## src/rtl/ecc_apb_pkg.sv

```systemverilog
// ecc_apb_pkg: bridge FSM encodings and ECC register bank offsets shared with the bank
package ecc_apb_pkg;
   typedef logic [1:0] state_t;
   localparam state_t ST_IDLE   = 2'd0;
   localparam state_t ST_SETUP  = 2'd1;
   localparam state_t ST_ACCESS = 2'd2;
   localparam logic [1:0] CTRL           = 2'd0;
   localparam logic [1:0] DATA_IN        = 2'd1;
   localparam logic [1:0] CODEWORD_WIDTH = 2'd2;
   localparam logic [1:0] NOISE          = 2'd3;
endpackage

```

## src/rtl/apb_timeout_counter.sv

```systemverilog
// apb_timeout_counter: counts stalled ACCESS cycles and flags the edge on which the limit is reached
module apb_timeout_counter #(
   parameter int LIMIT = 16
) (
   input  logic clk,
   input  logic rst,
   input  logic clr,
   input  logic en,
   output logic expired
);
   localparam int W = $clog2(LIMIT + 1);
   logic [W-1:0] cnt;
   // clear on entry to ACCESS, then count every cycle the slave holds PREADY low
   always_ff @(posedge clk or negedge rst)
      if (!rst) cnt <= '0;
      else if (clr) cnt <= '0;
      else if (en) cnt <= cnt + 1'b1;
   assign expired = en && cnt == W'(LIMIT - 1);
endmodule

```

## src/rtl/apb_master_bridge.sv

```systemverilog
// apb_master_bridge: valid/ready host command to APB SETUP/ACCESS transfer; APB_TIMEOUT_EN adds an ACCESS watchdog
module apb_master_bridge
   import ecc_apb_pkg::*;
#(
   parameter int AMBA_WORD       = 32,
   parameter int AMBA_ADDR_WIDTH = 2,
   parameter int TIMEOUT_CYCLES  = 16
) (
   input  logic                       clk,
   input  logic                       rst,
   input  logic                       cmd_valid,
   output logic                       cmd_ready,
   input  logic                       cmd_write,
   input  logic [AMBA_ADDR_WIDTH-1:0] cmd_addr,
   input  logic [AMBA_WORD-1:0]       cmd_wdata,
   output logic                       rsp_valid,
   output logic [AMBA_WORD-1:0]       rsp_rdata,
   output logic                       rsp_err,
   output logic                       PSEL,
   output logic                       PENABLE,
   output logic                       PWRITE,
   output logic [AMBA_ADDR_WIDTH-1:0] PADDR,
   output logic [AMBA_WORD-1:0]       PWDATA,
   input  logic [AMBA_WORD-1:0]       PRDATA,
   input  logic                       PREADY,
   input  logic                       PSLVERR
);
   state_t state;
   logic   to_exp;
   assign cmd_ready = state == ST_IDLE;
`ifdef APB_TIMEOUT_EN
   apb_timeout_counter #(.LIMIT(TIMEOUT_CYCLES)) u_timeout (
      .clk     (clk),
      .rst     (rst),
      .clr     (state == ST_SETUP),
      .en      (state == ST_ACCESS && !PREADY),
      .expired (to_exp)
   );
`else
   assign to_exp = 1'b0;
`endif
   // transfer sequencer; every APB and response output is a register
   always_ff @(posedge clk or negedge rst)
      if (!rst) begin
         state     <= ST_IDLE;
         PSEL      <= 1'b0;
         PENABLE   <= 1'b0;
         PWRITE    <= 1'b0;
         PADDR     <= '0;
         PWDATA    <= '0;
         rsp_valid <= 1'b0;
         rsp_rdata <= '0;
         rsp_err   <= 1'b0;
      end else begin
         rsp_valid <= 1'b0;
         case (state)
            ST_IDLE:
               if (cmd_valid) begin
                  PADDR  <= cmd_addr;
                  PWRITE <= cmd_write;
                  if (cmd_write) PWDATA <= cmd_wdata;
                  PSEL   <= 1'b1;
                  state  <= ST_SETUP;
               end
            ST_SETUP: begin
               PENABLE <= 1'b1;
               state   <= ST_ACCESS;
            end
            ST_ACCESS:
               if (PREADY) begin
                  PSEL      <= 1'b0;
                  PENABLE   <= 1'b0;
                  rsp_valid <= 1'b1;
                  rsp_err   <= PSLVERR;
                  if (!PWRITE) rsp_rdata <= PRDATA;
                  state     <= ST_IDLE;
               end else if (to_exp) begin
                  PSEL      <= 1'b0;
                  PENABLE   <= 1'b0;
                  rsp_valid <= 1'b1;
                  rsp_err   <= 1'b1;
                  rsp_rdata <= '0;
                  state     <= ST_IDLE;
               end
            default: state <= ST_IDLE;
         endcase
      end
endmodule

```

## config.mk

```make
export PLATFORM = ihp-sg13g2
export DESIGN_NAME = apb_master_bridge
export DESIGN_NICKNAME = d
export VERILOG_FILES = /design/src/rtl/ecc_apb_pkg.sv /design/src/rtl/apb_timeout_counter.sv /design/src/rtl/apb_master_bridge.sv
export SDC_FILE = /design/constraint.sdc
export NUM_CORES = 1
export LEC_CHECK = 0
export BUFFER_PORTS_ARGS = -buffer_cell sg13g2_buf_2
export CORE_AREA = 18 18 124 127
export CTS_BUF_LIST = sg13g2_buf_16
export CTS_CLUSTER_DIAMETER = 30
export DETAILED_ROUTE_END_ITERATION = 8
export DIE_AREA = 0 0 142 145
export GPL_ROUTABILITY_DRIVEN = 0
export PLACE_DENSITY = 0.8
export SLEW_MARGIN = 20
export SYNTH_ARGS = -nofsm -noshare
export SYNTH_HDL_FRONTEND = slang
export SYNTH_HIERARCHICAL = 1
export SYNTH_SLANG_ARGS = --single-unit
```

## constraint.sdc

```tcl
create_clock -name clk -period 1.75 [get_ports clk]
set_input_delay 0.0875 -clock clk [delete_from_list [all_inputs] [get_ports clk]]
set_output_delay 0.0875 -clock clk [all_outputs]
set_load 0.02 [all_outputs]
```

==> impl_metrics.py, run 1 <==
metrics = {
    "placed_design": {
        "place.port_buffers": 143,
        "hpwlAfterDp_um": 8640,
    },
    "die": {
        "floorplan.die.height_um": 145,
        "start_util_pct": 46.1,
        "die-area_mm2": 0.0206,
        "fp.dieW_um": 142,
        "core_area_mm2": 0.0112,
        "tap-cell-count": 0,
        "ioPinCount": 144,
        "core.rowCount": 28,
    },
    "yosys": {
        "yosysMostFrequentCell": "sg13g2_dfrbpq_1",
        "postSynthNetCount": 240,
        "post_synthesis_average_cell_area_um2": 30.7,
        "most_common_library_cells_after_synthesis": "73 x sg13g2_dfrbpq_1, 64 x sg13g2_mux2_1, 7 x sg13g2_buf_8",
        "syn-instance-count": 168,
        "synth_top_cells_by_area": "sg13g2_dfrbpq_1 69%, sg13g2_mux2_1 23%, sg13g2_buf_8 3.2%",
        "synthDominantAreaCellType": "sg13g2_dfrbpq_1",
        "ys_types": 15,
        "dominantRegCellSynth": "sg13g2_dfrbpq_1",
        "synthDominantCellAreaShare_pct": 69.4,
        "synth_warnings": 3,
        "number_of_storage_elements_in_the_synthesis_netlist": 73,
        "seq_area_frac_synth_pct": 69.4,
        "synthesized_area_mm2": 0.00515,
    },
    "routing": {
        "dr_total_vias": 1856,
        "avgRoutedWirePerCell_um": 30.0,
        "drt-pass1-iter-count": 4,
        "dr_wl_metal3_um": 4750,
        "antenna_left": 0,
        "drt-metal2-wl_um": 5740,
        "wire_length_on_metal4_um": 84,
        "via_per_inst": 5.27,
        "detailedRoute.firstIterationViolations": 77,
        "post-route-drc-count": 0,
        "drt_total_wl_um": 10600,
    },
    "setup_path": {
        "path_buf_inv": 2,
        "worst_r2r_startpoint": "state[0]",
        "cp-startpoint": "state[0]",
        "cp.arrival_ns": 1.35,
        "timing.critical_path.fanout_max": 8,
        "timing.critical_path.slowest_cell_delay_ns": 0.22,
        "crit_path_cell_trace": "nand2b_2 -> nor3_2 -> buf_2 -> buf_2 -> mux2_1",
        "timing.critical_path.from_type": "flip-flop",
        "timing.critical_path.mode_cell": "sg13g2_buf_2",
        "worstSetupEndpointType": "flip-flop",
        "critical_path_class": "reg -> reg",
        "critical_path.top_delay_family": "buffers and inverters",
        "critical_path_required_ns": 1.84,
        "timing.critical_path.slowest_stage_cell": "sg13g2_dfrbpq_1",
    },
    "status": {
        "status": "complete, but fails checks",
        "violated_checks": "fanout limit",
    },
    "timing": {
        "final.period_utilization_pct": 71.8,
        "worst_pin_slew_ns": 0.229,
        "endpoints_failing_hold": 0,
        "fin_worst_skew_ns": 0.00524,
        "rsz0062_at_grt": "false",
        "endpoints_failing_setup": 0,
        "achievable-frequency_mhz": 796,
        "max-slew-margin-rel_pct": 90.8,
        "report.final.slew_viol_count": 0,
        "timing.setup.tns_ns": 0,
        "fin_crit_ns": 1.26,
        "tightest_hold_margin_ns": 0.0582,
        "max_fanout_violation_count": 1,
    },
    "clock_network": {
        "cts_tree": "done",
        "clock_buffers_created_by_tritoncts": 17,
        "cts-root-to-sink-buffers": 2,
        "worst_setup_hold_path_clk_slew_ns": 0.02,
        "clockRootBuffer": "sg13g2_buf_16",
        "clock_latency_ns": 0.21,
        "cts_repair_resize_count": 0,
        "cts.repair_timing.setup_buffer_count": 0,
        "h-tree-depth": 4,
        "clock_sinks": 73,
        "cts-hold-fix-buffers": 0,
    },
    "grt": {
        "grt.overflow.total": 0,
        "globalRoutemetal3Util_pct": 11.5,
        "grt_most_used_layer": "Metal2",
        "global_route.usage.total_pct": 7.26,
        "grt_first_pass_wirelength_um": 16100,
        "antenna_violations_before_repair": 0,
        "grt_use_metal2_pct": 18.2,
        "grt_util_metal4_pct": 0,
        "grt_pass1_vias": 2163,
        "grt_max_degree": 17,
    },
    "final_layout": {
        "drive_above_1_share_pct": 48.3,
        "fillerInstances": 512,
        "nNetsFinal": 419,
        "number_of_antenna_repair_diodes": 0,
        "flow.area_growth_from_synthesis_pct": 41.2,
    },
    "pwr": {
        "max-vdd-ir-drop_v": 0.00848,
        "cell_pwr_density_mw_per_mm2": 1030,
        "cellLeakagePower_nw": 311,
    },
    "min_path": {
        "worstHoldPathType": "in -> reg",
        "startpoint_of_the_lowest_slack_hold_path": "PREADY",
    },
    "flow_run": {
        "maximum_capacitance_violations": 0,
    },
}
## cell families (layout without fill, tap and decap cells)
kind of cell | count (synthesis) | count (layout) | share of synthesized area [%]
compound gates | 6 | 6 | 1.06
buf+inv | 11 | 195 | 3.63
flops | 73 | 73 | 69.4
mux | 67 | 67 | 23.7
simple gates | 11 | 11 | 2.18
## worst paths after layout
check / to / slack [ns] / cells after the start
hold / removal: state[1] / 0.06 / 2
max in group asynchronous: PADDR[1] / 1.14 / 3
setup / recovery: PWDATA[12] / 0.49 / 5
min in group asynchronous: rsp_rdata[29] / 0.23 / 2
setup reg to reg: PWDATA[12] / 0.49 / 5
hold reg to reg: PENABLE / 0.30 / 1
## state kept, by name (all words and copies together) (netlist names)
name       flops
PSEL           1
PADDR          2
rsp_rdata     32
PENABLE        1
rsp_valid      1
PWDATA        32
state          2
PWRITE         1
rsp_err        1
## worst reg2reg max path, delay by kind of cell, from the launching register on
kind	cells	stage delay, ns
DFF	1	0.22
buffers and inverters	2	0.38
and+or+nand+nor	2	0.36
muxes	1	0.18
## metal layers
metal,vias to the layer above,part of all wire [%]
Metal4,0,0.79
Metal2,838,54
Metal1,1008,-
Metal5,-,0
Metal3,10,45
## through the flow
step	power, mW	utilization [%]	instances	area (um^2)	worst slack, ns
5_1_grt	7.84	65.1	352	7270	0.406
3_3_place_gp	5.57	57.8	328	6460	0.529
4_1_cts	7.60	65.1	352	7270	0.480
2_1_floorplan	4.79	-	168	5150	0.742
3_5_place_dp	5.62	57.8	328	6460	0.475
6_report	7.52	65.1	352	7270	0.493
## final cells by class
type                    instances  area [um^2]  area share (%)
clock buffers                  17          771            10.6
clock inverters                 7         38.1           0.524
inverters                       4         21.8           0.299
flip-flops and latches         73         3580            49.2
multi-input cells              84         1390            19.1
repair buffers                167         1480            20.3
## where the power goes
part           switching [mW]  total [mW]  internal (mW)
registers               0.273        3.66           3.39
logic                   0.943        1.90          0.961
clock network           0.546        1.96           1.41
## layout by cell type (no fill, tap or decap)
| cell type | netlist | final |
|---|---|---|
| sg13g2_nand2b_1 | 3 | 3 |
| sg13g2_dfrbpq_1 | 73 | 73 |
| sg13g2_nand3b_1 | 1 | 1 |
| sg13g2_nand2_1 | 1 | 1 |
| sg13g2_nor3_2 | 1 | 1 |
| sg13g2_mux2_1 | 64 | 64 |
| sg13g2_buf_16 | 0 | 17 |
| sg13g2_nor2_1 | 2 | 2 |
| sg13g2_nor2_2 | 1 | 1 |
| sg13g2_buf_2 | 0 | 147 |
| sg13g2_buf_1 | 0 | 20 |
| sg13g2_inv_1 | 4 | 11 |
| sg13g2_nor2b_1 | 1 | 1 |
| sg13g2_o21ai_1 | 4 | 4 |
| sg13g2_mux2_2 | 3 | 3 |
| sg13g2_nand2b_2 | 1 | 1 |
| sg13g2_a21oi_1 | 2 | 2 |
No activity file was read; power rests on OpenSTA's default activity.
==> run 2: changes to the inputs <==
--- a/config.mk
+++ b/config.mk
@@ -6,13 +6,13 @@
 export NUM_CORES = 1
 export LEC_CHECK = 0
 export BUFFER_PORTS_ARGS = -buffer_cell sg13g2_buf_2
-export CORE_AREA = 18 18 124 127
+export CORE_AREA = 18 18 129 132
 export CTS_BUF_LIST = sg13g2_buf_16
 export CTS_CLUSTER_DIAMETER = 30
 export DETAILED_ROUTE_END_ITERATION = 8
-export DIE_AREA = 0 0 142 145
+export DIE_AREA = 0 0 147 150
 export GPL_ROUTABILITY_DRIVEN = 0
-export PLACE_DENSITY = 0.8
+export PLACE_DENSITY = 0.77
 export SLEW_MARGIN = 20
 export SYNTH_ARGS = -nofsm -noshare
 export SYNTH_HDL_FRONTEND = slang
==> constraint.sdc (replaced) <==
create_clock -name clk -period 1.09 [get_ports clk]
set_input_delay 0.0545 -clock clk [delete_from_list [all_inputs] [get_ports clk]]
set_output_delay 0.0545 -clock clk [all_outputs]
set_load 0.02 [all_outputs]
==> run 2 against run 1 <==
  * The run still ends with fanout limit unresolved
  * Die area up 7.1%
  * Flip-flop and latch count unchanged
  * Design area up 1.5%
  * Combinational power up 64%
  * Critical path depth unchanged
  * Core utilization down 4.1 points
  * Register-to-register slack worse by 0.43 ns
  * Sequential power up 60%
==> impl_metrics.py, run 2 (same netlist as run 1, synthesis figures left out) <==
metrics = {
    "pwr": {
        "max-vdd-ir-drop_v": 0.0115,
        "cell_pwr_density_mw_per_mm2": 1640,
        "cellLeakagePower_nw": 361,
    },
    "status": {
        "violated_checks": "fanout limit",
        "status": "complete, but fails checks",
    },
    "min_path": {
        "worstHoldPathType": "in -> reg",
    },
    "clock_network": {
        "cts-root-to-sink-buffers": 2,
        "clockRootBuffer": "sg13g2_buf_16",
        "clock_latency_ns": 0.21,
        "clock_sinks": 73,
        "cts_tree": "done",
        "worst_setup_hold_path_clk_slew_ns": 0.02,
        "h-tree-depth": 4,
        "cts.repair_timing.setup_buffer_count": 0,
        "clock_buffers_created_by_tritoncts": 17,
    },
    "placed_design": {
        "place.port_buffers": 143,
        "hpwlAfterDp_um": 8820,
    },
    "final_layout": {
        "layout.cells.most_common": "sg13g2_buf_2",
        "flow.area_growth_from_synthesis_pct": 43.4,
        "number_of_antenna_repair_diodes": 0,
        "nNetsFinal": 424,
        "final_core_util_pct": 61.0,
        "area.sequential_mm2": 0.00358,
        "multi_input_area_mm2": 0.00139,
        "fillerInstances": 596,
        "reg.largest.list": "PWDATA x32, rsp_rdata x32",
        "mostFrequentLayoutCells": "152 x sg13g2_buf_2, 73 x sg13g2_dfrbpq_1, 64 x sg13g2_mux2_1, 17 x sg13g2_buf_16, 16 x sg13g2_buf_1",
        "drive_above_1_share_pct": 50.1,
    },
    "timing": {
        "max_fanout_violation_count": 1,
        "max-slew-margin-rel_pct": 90.7,
        "rsz0062_at_grt": "false",
        "endpoints_failing_hold": 0,
        "endpoints_failing_setup": 0,
        "fin_crit_ns": 1.02,
        "timing.setup.tns_ns": 0,
        "fin_worst_skew_ns": 0.00514,
        "final.period_utilization_pct": 94.0,
        "worst_pin_slew_ns": 0.234,
        "report.final.slew_viol_count": 0,
        "achievable-frequency_mhz": 976,
    },
    "grt": {
        "antenna_violations_before_repair": 0,
        "global_route.usage.total_pct": 6.75,
        "grt_max_degree": 17,
        "grt.overflow.total": 0,
        "grt_pass1_vias": 2187,
        "grt_first_pass_wirelength_um": 15900,
    },
    "setup_path": {
        "cp.arrival_ns": 1.11,
        "critical_path_class": "reg -> reg",
        "r2r_slack_ns": 0.07,
        "timing.critical_path.slowest_cell_delay_ns": 0.21,
        "crit_path_cell_trace": "nand2b_2 -> nor3_2 -> buf_8 -> buf_2 -> mux2_1",
        "critical_path_required_ns": 1.18,
        "timing.critical_path.from_type": "flip-flop",
        "timing.critical_path.slowest_stage_cell": "sg13g2_dfrbpq_1",
        "timing.critical_path.fanout_max": 8,
        "worstSetupEndpointType": "flip-flop",
    },
    "routing": {
        "antenna_left": 0,
        "post-route-drc-count": 0,
        "dr_total_vias": 1837,
        "avgRoutedWirePerCell_um": 29.6,
        "detailedRoute.firstIterationViolations": 76,
        "drt-pass1-iter-count": 4,
        "drt_total_wl_um": 10600,
        "via_per_inst": 5.15,
    },
    "die": {
        "start_util_pct": 42.6,
        "core.rowCount": 29,
        "ioPinCount": 144,
        "fp.dieW_um": 147,
        "core_area_mm2": 0.0121,
        "die-area_mm2": 0.0221,
        "tap-cell-count": 0,
        "floorplan.die.height_um": 150,
    },
    "flow_run": {
        "maximum_capacitance_violations": 0,
    },
}
## run 2: changes by cell type in the layout (fill, tap and decap cells not counted), sizes merged
cell / delta
buf: +5
## run 2: layout make-up
| class | instances | area share (%) |
|---|---|---|
| flip-flops and latches | 73 | 48.4 |
| repair buffers | 172 | 21.5 |
| clock inverters | 7 | 0.516 |
| inverters | 4 | 0.295 |
| multi-input cells | 84 | 18.8 |
| clock buffers | 17 | 10.4 |
## run 2: path summary, 6_finish.rpt
kind,from,end,cells past startpoint
max in group asynchronous,rst,rsp_rdata[21],3
min in group asynchronous,rst,PWDATA[10],2
setup / recovery,state[0],PWDATA[14],5
hold reg to reg,PENABLE,PENABLE,2
hold / removal,PREADY,state[1],2
setup reg to reg,state[0],PWDATA[14],5
## run 2: routing by layer
metal	wire length (um)	track usage [%]	vias to the layer above
Metal5	0	0	-
Metal4	11	0	0
Metal3	4820	10.9	4
Metal2	5750	16.8	812
Metal1	-	-	1021
## run 2: worst max-delay path: cells and delay by family (launching register included)
kind | cells | cell delay [ns]
AND/OR/NAND/NOR | 2 | 0.25
buffers and inverters | 2 | 0.25
flip-flops | 1 | 0.21
multiplexers | 1 | 0.19
## run 2: stage by stage
step                instances  area (um^2)  power [mW]  worst slack (ns)  hold WS [ns]
finish                    357         7380        12.1            0.0656        0.0180
global route              357         7380        12.7           0.00407       0.00725
CTS                       357         7380        12.3           0.00748       0.00907
detailed placement        333         6570        9.07           0.00585         0.227
global placement          333         6570        9.01            0.0302         0.224
floorplan                 168         5150        7.69            0.0824         0.136
## run 2: power breakdown
part,switching [mW],internal [mW]
Clock,0.880,2.26
Combinational,1.53,1.60
Sequential,0.434,5.44
## run 2: what timing repair did
action	in CTS	in global routing
endpoints found under the setup margin	0	18
hold buffers	0	0
resized for setup	0	4
==> run 3: changes to the inputs <==
--- a/config.mk
+++ b/config.mk
@@ -6,14 +6,13 @@
 export NUM_CORES = 1
 export LEC_CHECK = 0
 export BUFFER_PORTS_ARGS = -buffer_cell sg13g2_buf_2
-export CORE_AREA = 18 18 129 132
+export CORE_AREA = 18 18 124 127
 export CTS_BUF_LIST = sg13g2_buf_16
 export CTS_CLUSTER_DIAMETER = 30
 export DETAILED_ROUTE_END_ITERATION = 8
-export DIE_AREA = 0 0 147 150
+export DIE_AREA = 0 0 142 145
 export GPL_ROUTABILITY_DRIVEN = 0
-export PLACE_DENSITY = 0.77
-export SLEW_MARGIN = 20
+export PLACE_DENSITY = 0.8
 export SYNTH_ARGS = -nofsm -noshare
 export SYNTH_HDL_FRONTEND = slang
 export SYNTH_HIERARCHICAL = 1
==> constraint.sdc (replaced) <==
create_clock -name clk -period 1.3 [get_ports clk]
set_input_delay 0.065 -clock clk [delete_from_list [all_inputs] [get_ports clk]]
set_output_delay 0.065 -clock clk [all_outputs]
set_load 0.02 [all_outputs]
==> run 3 against run 2 <==
  * The flow still finishes with violations (fanout limit)
  * Hold slack improved by 0.025 ns
  * Flip-flop and latch count did not move
  * Sequential power fell by 16%
  * Count of clock-buffer cells in the layout stayed put
  * Power fell by 16%
  * Via count is 0.98% higher
  * Routed wire length rose by 0.61%
  * Register-to-register slack improved by 0.10 ns
  * Non-clock buffer count decreased by 5
  * Design area decreased by 1.1%
  * Clock power fell by 16%
  * Critical endpoint is now PWDATA[20]
  * Highest routed layer unchanged
==> impl_metrics.py, run 3 (same netlist as run 1, synthesis figures left out) <==
metrics = {
    "clock_network": {
        "cts_tree": "done",
        "cts-root-to-sink-buffers": 2,
        "h-tree-depth": 4,
        "worst_setup_hold_path_clk_slew_ns": 0.02,
        "cts.repair_timing.setup_buffer_count": 0,
        "cts_repair_resize_count": 0,
        "cts-hold-fix-buffers": 0,
        "clock_latency_ns": 0.21,
        "clock_sinks": 73,
        "clock_buffers_created_by_tritoncts": 17,
        "clockRootBuffer": "sg13g2_buf_16",
    },
    "timing": {
        "rsz0062_at_grt": "false",
        "max_fanout_violation_count": 1,
        "layout_setup_ws_ns": 0.169,
        "report.final.slew_viol_count": 0,
        "fin_crit_ns": 1.13,
        "endpoints_failing_setup": 0,
        "timing.setup.tns_ns": 0,
        "worst_pin_slew_ns": 0.247,
        "max-slew-margin-rel_pct": 90.1,
        "endpoints_failing_hold": 0,
        "achievable-frequency_mhz": 885,
        "fin_worst_skew_ns": 0.00331,
        "final.period_utilization_pct": 87.0,
    },
    "routing": {
        "drt_total_wl_um": 10600,
        "post-route-drc-count": 0,
        "via_per_inst": 5.27,
        "drt-pass1-iter-count": 4,
        "detailedRoute.firstIterationViolations": 81,
        "avgRoutedWirePerCell_um": 30.2,
        "antenna_left": 0,
        "dr_total_vias": 1855,
    },
    "die": {
        "floorplan.die.height_um": 145,
        "core.rowCount": 28,
        "die-area_mm2": 0.0206,
        "tap-cell-count": 0,
        "core_area_mm2": 0.0112,
        "ioPinCount": 144,
        "fp.dieW_um": 142,
        "start_util_pct": 46.1,
    },
    "min_path": {
        "startpoint_of_the_lowest_slack_hold_path": "PRDATA[21]",
        "worstHoldPathType": "in -> reg",
    },
    "grt": {
        "grt.overflow.total": 0,
        "grt_max_degree": 17,
        "antenna_violations_before_repair": 0,
        "global_route.usage.total_pct": 7.23,
        "grt_pass1_vias": 2168,
        "grt_first_pass_wirelength_um": 16000,
    },
    "pwr": {
        "cell_pwr_density_mw_per_mm2": 1390,
        "cellLeakagePower_nw": 314,
        "max-vdd-ir-drop_v": 0.0145,
    },
    "placed_design": {
        "place.port_buffers": 143,
        "pre_cts_ws_ns": 0.169,
        "hpwlAfterDp_um": 8470,
    },
    "final_layout": {
        "layout.cells.most_common": "sg13g2_buf_2",
        "mostFrequentLayoutCells": "150 x sg13g2_buf_2, 73 x sg13g2_dfrbpq_1, 64 x sg13g2_mux2_1, 17 x sg13g2_buf_16, 15 x sg13g2_buf_1",
        "fillerInstances": 493,
        "reg.largest.list": "PWDATA x32, rsp_rdata x32",
        "final_core_util_pct": 65.3,
        "drive_above_1_share_pct": 49.7,
        "area.sequential_mm2": 0.00358,
        "nNetsFinal": 419,
        "number_of_antenna_repair_diodes": 0,
        "flow.area_growth_from_synthesis_pct": 41.8,
        "multi_input_area_mm2": 0.00139,
    },
    "setup_path": {
        "timing.critical_path.fanout_max": 8,
        "timing.critical_path.slowest_cell_delay_ns": 0.21,
        "timing.critical_path.from_type": "flip-flop",
        "crit_path_cell_trace": "nand2b_2 -> nor3_2 -> buf_2 -> buf_2 -> mux2_1",
        "cp-startpoint": "state[0]",
        "timing.critical_path.mode_cell": "sg13g2_buf_2",
        "timing.critical_path.slowest_stage_cell": "sg13g2_dfrbpq_1",
        "critical_path_class": "reg -> reg",
        "worst_r2r_startpoint": "state[0]",
        "cp.arrival_ns": 1.22,
        "worstSetupEndpointType": "flip-flop",
        "critical_path_required_ns": 1.39,
    },
    "flow_run": {
        "maximum_capacitance_violations": 0,
    },
    "status": {
        "violated_checks": "fanout limit",
        "status": "complete, but fails checks",
    },
}
run 3: final cells by class:
| class | count | area share (%) |
|---|---|---|
| inverters | 4 | 0.298 |
| multi-input cells | 84 | 19.0 |
| clock inverters | 7 | 0.522 |
| flip-flops and latches | 73 | 49.0 |
| repair buffers | 167 | 20.6 |
| clock buffers | 17 | 10.6 |
run 3: worst paths after layout:
path	endpoint	slack (ns)	cells past startpoint
max	PWDATA[20]	0.17	5
min	rsp_rdata[21]	0.04	2
max reg2reg	PWDATA[20]	0.17	5
min reg2reg	PWDATA[6]	0.31	1
max in group asynchronous	rsp_rdata[31]	0.76	3
min in group asynchronous	PWDATA[4]	0.09	1
run 3: critical path: cells and delay by family, from the launching register on:
kind | cells | cell delay (ns)
buffers and inverters | 2 | 0.34
AND/OR/NAND/NOR | 2 | 0.26
flip-flops | 1 | 0.21
multiplexers | 1 | 0.18
run 3: routing by layer:
layer | global-route usage [%] | vias up | routed length [um]
Metal1 | - | 1013 | -
Metal2 | 17.8 | 830 | 5850
Metal3 | 11.6 | 12 | 4720
Metal4 | 0.154 | 0 | 76
Metal5 | 0 | - | 0
run 3: per-stage QoR:
step / area (um^2) / hold slack (ns) / power, mW / instances
2_1_floorplan: 5150 / 0.146 / 6.45 / 168
3_3_place_gp: 6490 / 0.251 / 7.51 / 328
3_5_place_dp: 6490 / 0.243 / 7.58 / 328
4_1_cts: 7300 / 0.0215 / 10.3 / 352
5_1_grt: 7300 / 0.0214 / 10.6 / 352
6_report: 7300 / 0.0429 / 10.2 / 352
run 3: report_power, final:
group	total [mW]	internal, mW	switching [mW]
Clock	2.64	1.90	0.745
Sequential	4.93	4.56	0.372
Combinational	2.59	1.31	1.28
